$ cat src/rtl/pipe_delay_line.sv
// pipe_delay_line: DEPTH-stage register chain carrying a data word and a valid tag.
// Every enabled cycle shifts the chain by one stage. Flush inserts bubbles in every
// stage. occupancy counts the valid stages.
//
// Ports:
//   clk        - clock; all state updates on the rising edge
//   reset      - synchronous active-high reset (priority over flush and en)
//   en         - advance enable; 0 holds every stage
//   flush      - synchronous clear of all stages (priority over en)
//   in_data    - data entering stage 0
//   in_valid   - valid tag for in_data
//   out_data   - data of stage DEPTH-1, driven straight from the register
//   out_valid  - valid tag of stage DEPTH-1, driven straight from the register
//   occupancy  - number of valid stages, 0..DEPTH
module pipe_delay_line #(
   parameter int unsigned       WIDTH       = 32,
   parameter int unsigned       DEPTH       = 3,
   parameter logic [WIDTH-1:0]  FLUSH_VALUE = '0
) (
   input  logic                       clk,
   input  logic                       reset,
   input  logic                       en,
   input  logic                       flush,
   input  logic [WIDTH-1:0]           in_data,
   input  logic                       in_valid,
   output logic [WIDTH-1:0]           out_data,
   output logic                       out_valid,
   output logic [$clog2(DEPTH+1)-1:0] occupancy
);

   localparam int unsigned OccW = $clog2(DEPTH + 1);

   logic [DEPTH-1:0][WIDTH-1:0] data_q, data_d;
   logic [DEPTH-1:0]            valid_q, valid_d;
   logic [OccW-1:0]             occ_q, occ_d;

   always_comb begin
      data_d  = data_q;
      valid_d = valid_q;
      occ_d   = occ_q;
      if (flush) begin
         data_d  = {DEPTH{FLUSH_VALUE}};
         valid_d = '0;
         occ_d   = '0;
      end else if (en) begin
         // Data moves regardless of its valid tag; bubbles keep their data bits.
         data_d[0]  = in_data;
         valid_d[0] = in_valid;
         for (int unsigned k = 1; k < DEPTH; k++) begin
            data_d[k]  = data_q[k-1];
            valid_d[k] = valid_q[k-1];
         end
         // One word in, one word out per shift: count stays equal to popcount(valid).
         occ_d = occ_q + OccW'(in_valid) - OccW'(valid_q[DEPTH-1]);
      end
   end

   always_ff @(posedge clk) begin
      if (reset) begin
         data_q  <= {DEPTH{FLUSH_VALUE}};
         valid_q <= '0;
         occ_q   <= '0;
      end else begin
         data_q  <= data_d;
         valid_q <= valid_d;
         occ_q   <= occ_d;
      end
   end

   assign out_data  = data_q[DEPTH-1];
   assign out_valid = valid_q[DEPTH-1];
   assign occupancy = occ_q;

endmodule

$ cat config.mk
export PLATFORM = ihp-sg13g2
export DESIGN_NAME = pipe_delay_line
export DESIGN_NICKNAME = d
export VERILOG_FILES = /design/src/rtl/pipe_delay_line.sv
export SDC_FILE = /design/constraint.sdc
export NUM_CORES = 1
export LEC_CHECK = 0
export BUFFER_PORTS_ARGS = -buffer_cell sg13g2_buf_2
export CAP_MARGIN = 30
export CORE_ASPECT_RATIO = 1.5
export CORE_UTILIZATION = 25
export CTS_CLUSTER_SIZE = 4
export DETAILED_ROUTE_END_ITERATION = 7
export GPL_ROUTABILITY_DRIVEN = 1
export MAX_ROUTING_LAYER = Metal4
export PLACE_DENSITY = 0.39
export SLEW_MARGIN = 10
export SYNTH_ARGS = -nofsm -noshare
export SYNTH_HDL_FRONTEND = slang
export SYNTH_SLANG_ARGS = --single-unit
$ cat constraint.sdc
create_clock -name clk -period 1.6 [get_ports clk]
set_input_delay 0.32 -clock clk [delete_from_list [all_inputs] [get_ports clk]]
set_output_delay 0.32 -clock clk [all_outputs]
set_load 0.005 [all_outputs]
==> results.txt, run 1 <==
CP Class: register to output pin
post-layout min period: 0.949 ns
total grt overflow: 0
Hold Fails Final Rpt: 0
Power Dens Cells: 560 nW/µm²
CTS tree: built
failing checks: fanout limit
Switching Fraction: 0.155
# diodes: 0
GPL Wtd Cong: 0.608
worst reg2reg path depth: 3
antenna viol nets, final: 0
latest clock arrival within the worst-skew pair: 0.30 ns
final std cells w/o fill: 674
Critical path origin: occupancy[0]
FF-to-FF End: occupancy[1]
initial antenna violation count: 0
CTS H-tree depth: 4
Die ar.: 50900 µm²
Routed Wire Length: 14000 µm
Peak Freq: 1.05 GHz
Starting Density: 0.253
core area: 35600 µm²
synth top area cells: dfrbpq_1 (55%), a21oi_2 (13%), nand2b_1 (9.9%)
Starting DRT DRC Count: 78
Routed WL per cell: 20.8 µm
global-route wire length before repair: 22300 µm
tap cell count: 0
Mean Syn Cell Area: 18.9 µm²
Detailed Place HPWL: 10700 µm
Worst-path clk slew: 0.03 ns
P_sw: 0.933 mW
Sequential Power Share: 0.576
power share of the clock group: 0.383
Worst setup SP type: register
vias per cell: 4.85
CP Buf/Inv Count: 1
Slew Limit Headroom: 0.903
delay-heaviest family, CP: flip-flops
final setup violation count: 0
synth warn: 1
share of cells above drive strength 1: 0.267
worst slew pin tran: 0.244 ns
Peak VDD IR: 7.68 mV
Clock Path Buffers: 2
sequential area share after synthesis: 0.548
Die H: 268 µm
#FFs+latches synth: 101
Clock Sinks: 101
r2r startpoint: valid_q[2]
Die X: 190 µm
power share of the combinational group: 0.041
largest net degree at the start of global routing: 17
max-fanout violation count: 1
commonest non-fill, non-tap cells in the layout: dfrbpq_1 (101), tiehi (101), nand2_1 (99), nand2b_1 (99), a21oi_2 (83)
router iterations before antenna repair: 4
Cells after Synth: 479
biggest area consumer among synthesized cells: dfrbpq_1
Pint: 5.09 mW
Worst Hold Class: input pin to register
Hold Buf Count CTS: 0
CP required: 1.28 ns
Total Nets Final: 702
buffer count from post-CTS setup fixing: 0
Worst path max stage delay: 0.22 ns
Crit path arrival time: 0.63 ns
outcome: finished with violations
port bufs: 71
Placed Cells incl. Taps: 646
Row Count: 61
Fill cells: 2421
Cell variety after synth: 19
Post-Route Setup TNS: 0 ns
Tcrit/Tclk final: 0.593
Synth top area share: 0.548
Root Buffer: buf_8
static leakage: 1590 nW
CP endpoint: occupancy[0]
CP Depth: 1
Post-Syn Area: 9030 µm²
io pins: 72
count of cells resized by post-cts repair: 0
CTS Buf Count: 17
Slew Viols, Final: 0
gr usage total: 0.0542
worst-path cell chain: buf_2
unrepaired setup endpoints after global routing: no
vias in the first global route: 3642
r2r setup slk: 0.88 ns
crit path max fanout: 5
Syn-to-layout area delta: 19.0%
Clock Skews: 0.00309 ns
CP Capture Type: output pin
drc violations: 0
vias: 3267
CP max-delay cell: dfrbpq_1
Max Cap Viol: 0
-- worst register-to-register path: stages, from the launching register on --
cell and delay, ns:
dfrbpq_1 0.22, nor2b_1 0.15, a22oi_1 0.10, mux2_1 0.15
-- synthesized netlist by cell type, drive strengths merged --
| cell | instances |
|---|---|
| nor2b | 3 |
| mux2 | 2 |
| nor2 | 3 |
| tiehi | 1 |
| o21ai | 1 |
| or2 | 1 |
| nand2b | 99 |
| a22oi | 1 |
| dfrbpq | 101 |
| a21oi | 99 |
| nand2 | 99 |
| buf | 66 |
| and2 | 3 |
-- metal layers --
metal	part of all wire	vias up	wire [µm]	GRT usage
Metal5	0	-	0	-
Metal1	-	1868	-	-
Metal2	0.51	1395	7210	0.0896
Metal4	0.0010	0	14	0
Metal3	0.49	4	6820	0.0690
-- worst min-delay path by stage --
stage                        end        start  slack (ns)  depth (start not counted)
floorplan             data_q[63]   data_q[31]        0.27                          2
global placement      data_q[61]   data_q[29]        0.29                          2
detailed placement  out_data[31]   data_q[63]        0.29                          2
CTS                   data_q[29]  in_data[29]        0.17                          3
global route          data_q[27]  in_data[27]        0.16                          3
finish                data_q[29]  in_data[29]        0.19                          3
-- state kept, by name, summed over array words and instances, names as in the netlist --
name and cells:
out_data 32, valid_q 3, data_q 64, occupancy 2
-- power groups by stage --
stage / sequential (mW) / combinational (mW) / clock [mW]
3_5_place_dp: 3.50 / 0.250 / 0
3_3_place_gp: 3.50 / 0.249 / 0
2_1_floorplan: 3.50 / 0.226 / 0
5_1_grt: 3.47 / 0.279 / 2.50
6_report: 3.47 / 0.248 / 2.31
4_1_cts: 3.47 / 0.251 / 2.39
-- cell families after synthesis --
logic type      Yosys count  synth area share
compound gates          101             0.152
simple gates            208             0.189
buf+inv                  66             0.106
mux                       2           0.00402
flops                   101             0.548
other cells               1          0.000804
-- stage by stage --
step	instance area, µm²	hold WS, ns	total power [mW]	util	setup WS, ns
floorplan	9760	0.274	3.72	-	0.757
global placement	9940	0.286	3.75	0.279	0.402
detailed placement	9940	0.292	3.75	0.279	0.377
CTS	10700	0.168	6.11	0.302	0.624
global route	10700	0.155	6.25	0.302	0.580
finish	10700	0.188	6.02	0.302	0.651
-- area by class of cell --
class,instances,area (µm²),share of cell area
clock buffers,17,749,0.0697
clock inverters,11,59.9,0.00557
multi-input cells,311,3120,0.290
flip-flops and latches,101,4950,0.460
tie cells,101,733,0.0682
repair buffers,133,1140,0.106
No activity file was read; power rests on OpenSTA's default activity.
==> run 2, diff against run 1 <==
--- a/config.mk
+++ b/config.mk
@@ -5,6 +5,7 @@
 export SDC_FILE = /design/constraint.sdc
 export NUM_CORES = 1
 export LEC_CHECK = 0
+export ABC_AREA = 1
 export BUFFER_PORTS_ARGS = -buffer_cell sg13g2_buf_2
 export CAP_MARGIN = 30
 export CORE_ASPECT_RATIO = 1.5
@@ -13,7 +14,7 @@
 export DETAILED_ROUTE_END_ITERATION = 7
 export GPL_ROUTABILITY_DRIVEN = 1
 export MAX_ROUTING_LAYER = Metal4
-export PLACE_DENSITY = 0.39
+export PLACE_DENSITY = 0.41
 export SLEW_MARGIN = 10
 export SYNTH_ARGS = -nofsm -noshare
 export SYNTH_HDL_FRONTEND = slang
==> constraint.sdc (replaced) <==
create_clock -name clk -period 0.85 [get_ports clk]
set_input_delay 0.17 -clock clk [delete_from_list [all_inputs] [get_ports clk]]
set_output_delay 0.17 -clock clk [all_outputs]
set_load 0.005 [all_outputs]
==> results.txt, run 2 <==
outcome: finished with violations
failing checks: fanout limit
CP Class: register to output pin
io pins: 72
worst slew pin tran: 0.173 ns
Detailed Place HPWL: 10500 µm
sequential area share after synthesis: 0.615
tap cell count: 0
initial antenna violation count: 0
worst-path cell chain: buf_2
Row Count: 57
Worst setup SP type: register
crit path max fanout: 6
total grt overflow: 0
unrepaired setup endpoints after global routing: yes
Starting DRT DRC Count: 116
Design Area, Final: 10500 µm²
Crit path arrival time: 0.62 ns
CTS H-tree depth: 4
vias: 3173
Placed Cells incl. Taps: 627
static leakage: 1360 nW
drc violations: 0
DP Area: 9710 µm²
Total Nets Final: 683
Worst-path clk slew: 0.03 ns
Largest Register: data_q
biggest area consumer among synthesized cells: dfrbpq_1
Switching Fraction: 0.158
max FFs per register: 64
CTS tree: built
Hold WS: 0.0716 ns
power share of the clock group: 0.371
PnR worst setup slack: 0.0644 ns
CP required: 0.68 ns
Commonest cells post-synth: a21oi_1 (101), dfrbpq_1 (101), o21ai_1 (100), inv_1 (71), buf_1 (34)
largest net degree at the start of global routing: 17
port bufs: 71
DP Worst Slack: -0.0135 ns
Syn-to-layout area delta: 30.7%
latest clock arrival within the worst-skew pair: 0.30 ns
gr usage total: 0.0591
r2r setup slk: 0.13 ns
vias in the first global route: 3536
Post-Syn Area: 8050 µm²
CP Capture Type: output pin
Clock Skews: 0.00562 ns
Slew Limit Headroom: 0.931
Die ar.: 46200 µm²
Starting Density: 0.256
Peak VDD IR: 9.93 mV
Root Buffer: buf_8
Cell variety after synth: 16
antenna viol nets, final: 0
Clock Sinks: 101
Hold Fails Final Rpt: 0
Routed WL per cell: 20.8 µm
Peak Freq: 1.27 GHz
router iterations before antenna repair: 4
global-route wire length before repair: 22000 µm
Routed Wire Length: 13600 µm
commonest non-fill, non-tap cells in the layout: a21oi_1 (101), tiehi (101), o21ai_1 (100)
Pint: 9.79 mW
final std cells w/o fill: 655
P_sw: 1.83 mW
Synth Flop Type: dfrbpq_1
Slew Viols, Final: 0
#FFs+latches synth: 101
synth warn: 1
Sequential Power Share: 0.575
Tcrit/Tclk final: 0.924
GPL Wtd Cong: 0.600
Clock Path Buffers: 2
Worst Hold Class: input pin to register
Mean Syn Cell Area: 17.6 µm²
Cells after Synth: 456
Worst path max stage delay: 0.22 ns
share of cells above drive strength 1: 0.211
vias per cell: 4.84
Power Dens Cells: 1110 nW/µm²
max-fanout violation count: 1
post-layout min period: 0.786 ns
Max Cap Viol: 0
Synth top area share: 0.615
synth top area cells: dfrbpq_1 (61%), a21oi_1 (11%), o21ai_1 (11%)
# diodes: 0
CP max-delay cell: dfrbpq_2
core area: 31400 µm²
CTS Buf Count: 17
delay-heaviest family, CP: flip-flops
Die X: 181 µm
final setup violation count: 0
CP Buf/Inv Count: 1
Die H: 255 µm
power share of the combinational group: 0.054
Post-Route Setup TNS: 0 ns
==> run 2: cell types whose count changed after synthesis, moves of 3 or more <==
cell	previous run	this run
buf_8	4	14
o21ai_1	1	100
nand2_1	99	9
buf_16	10	0
buf_2	11	17
a21oi_2	83	0
nand2b_1	99	0
and2_1	3	0
buf_1	39	34
inv_1	0	71
a21oi_1	16	101
==> run 2: worst paths after layout <==
kind,from,to,depth (start not counted)
worst max-delay path,valid_q[2],out_valid,1
worst min-delay path,in_data[0],data_q[0],3
worst max register to register,valid_q[2],occupancy[1],5
worst min register to register,out_data[7],out_data[7],2
==> run 2: layout make-up <==
type | count | area, µm²
fill | 2085 | 20900
sequential | 101 | 4950
multi-input combinational | 217 | 1960
timing repair buffer | 136 | 1660
clock buffer | 17 | 749
tie | 101 | 733
inverter | 72 | 397
clock inverter | 11 | 59.9
==> run 2: cell families (layout without fill, tap and decap cells) <==
| group | Yosys count | in the layout | synth area share |
|---|---|---|---|
| AOI/OAI and AO/OA | 201 | 201 | 0.227 |
| buffers and inverters | 137 | 236 | 0.140 |
| DFF | 101 | 101 | 0.615 |
| and+or+nand+nor | 14 | 14 | 0.0138 |
| xor gates and xnor gates | 2 | 2 | 0.00361 |
| other | 1 | 101 | 0.000902 |
==> run 2: power groups by stage <==
| stage | Sequential (mW) | Combinational, mW | Clock (mW) |
|---|---|---|---|
| floorplan | 6.73 | 0.370 | 0 |
| global placement | 6.74 | 0.628 | 0 |
| detailed placement | 6.74 | 0.634 | 0 |
| CTS | 6.68 | 0.637 | 4.47 |
| global route | 6.69 | 0.715 | 4.65 |
| finish | 6.68 | 0.629 | 4.31 |
==> run 2: layer usage <==
layer / routed length (µm) / vias to the layer above / part of all wire / GRT usage
Metal1: - / 1833 / - / -
Metal5: 0 / - / 0 / -
Metal4: 21 / 0 / 0.0015 / 0
Metal2: 7990 / 1332 / 0.59 / 0.113
Metal3: 5620 / 8 / 0.41 / 0.0629
==> run 2: through the flow <==
step           power [mW]   util
3_5_place_dp         7.38  0.309
6_report             11.6  0.335
2_1_floorplan        7.10      -
5_1_grt              12.1  0.335
4_1_cts              11.8  0.335
3_3_place_gp         7.37  0.309
==> run 2: what timing repair did <==
action,in CTS,in global routing
endpoints found under the hold margin,0,0
gates cloned,0,0
setup buffers,0,0
hold buffers,0,0
setup endpoints to repair,2,1
resized for setup,2,0
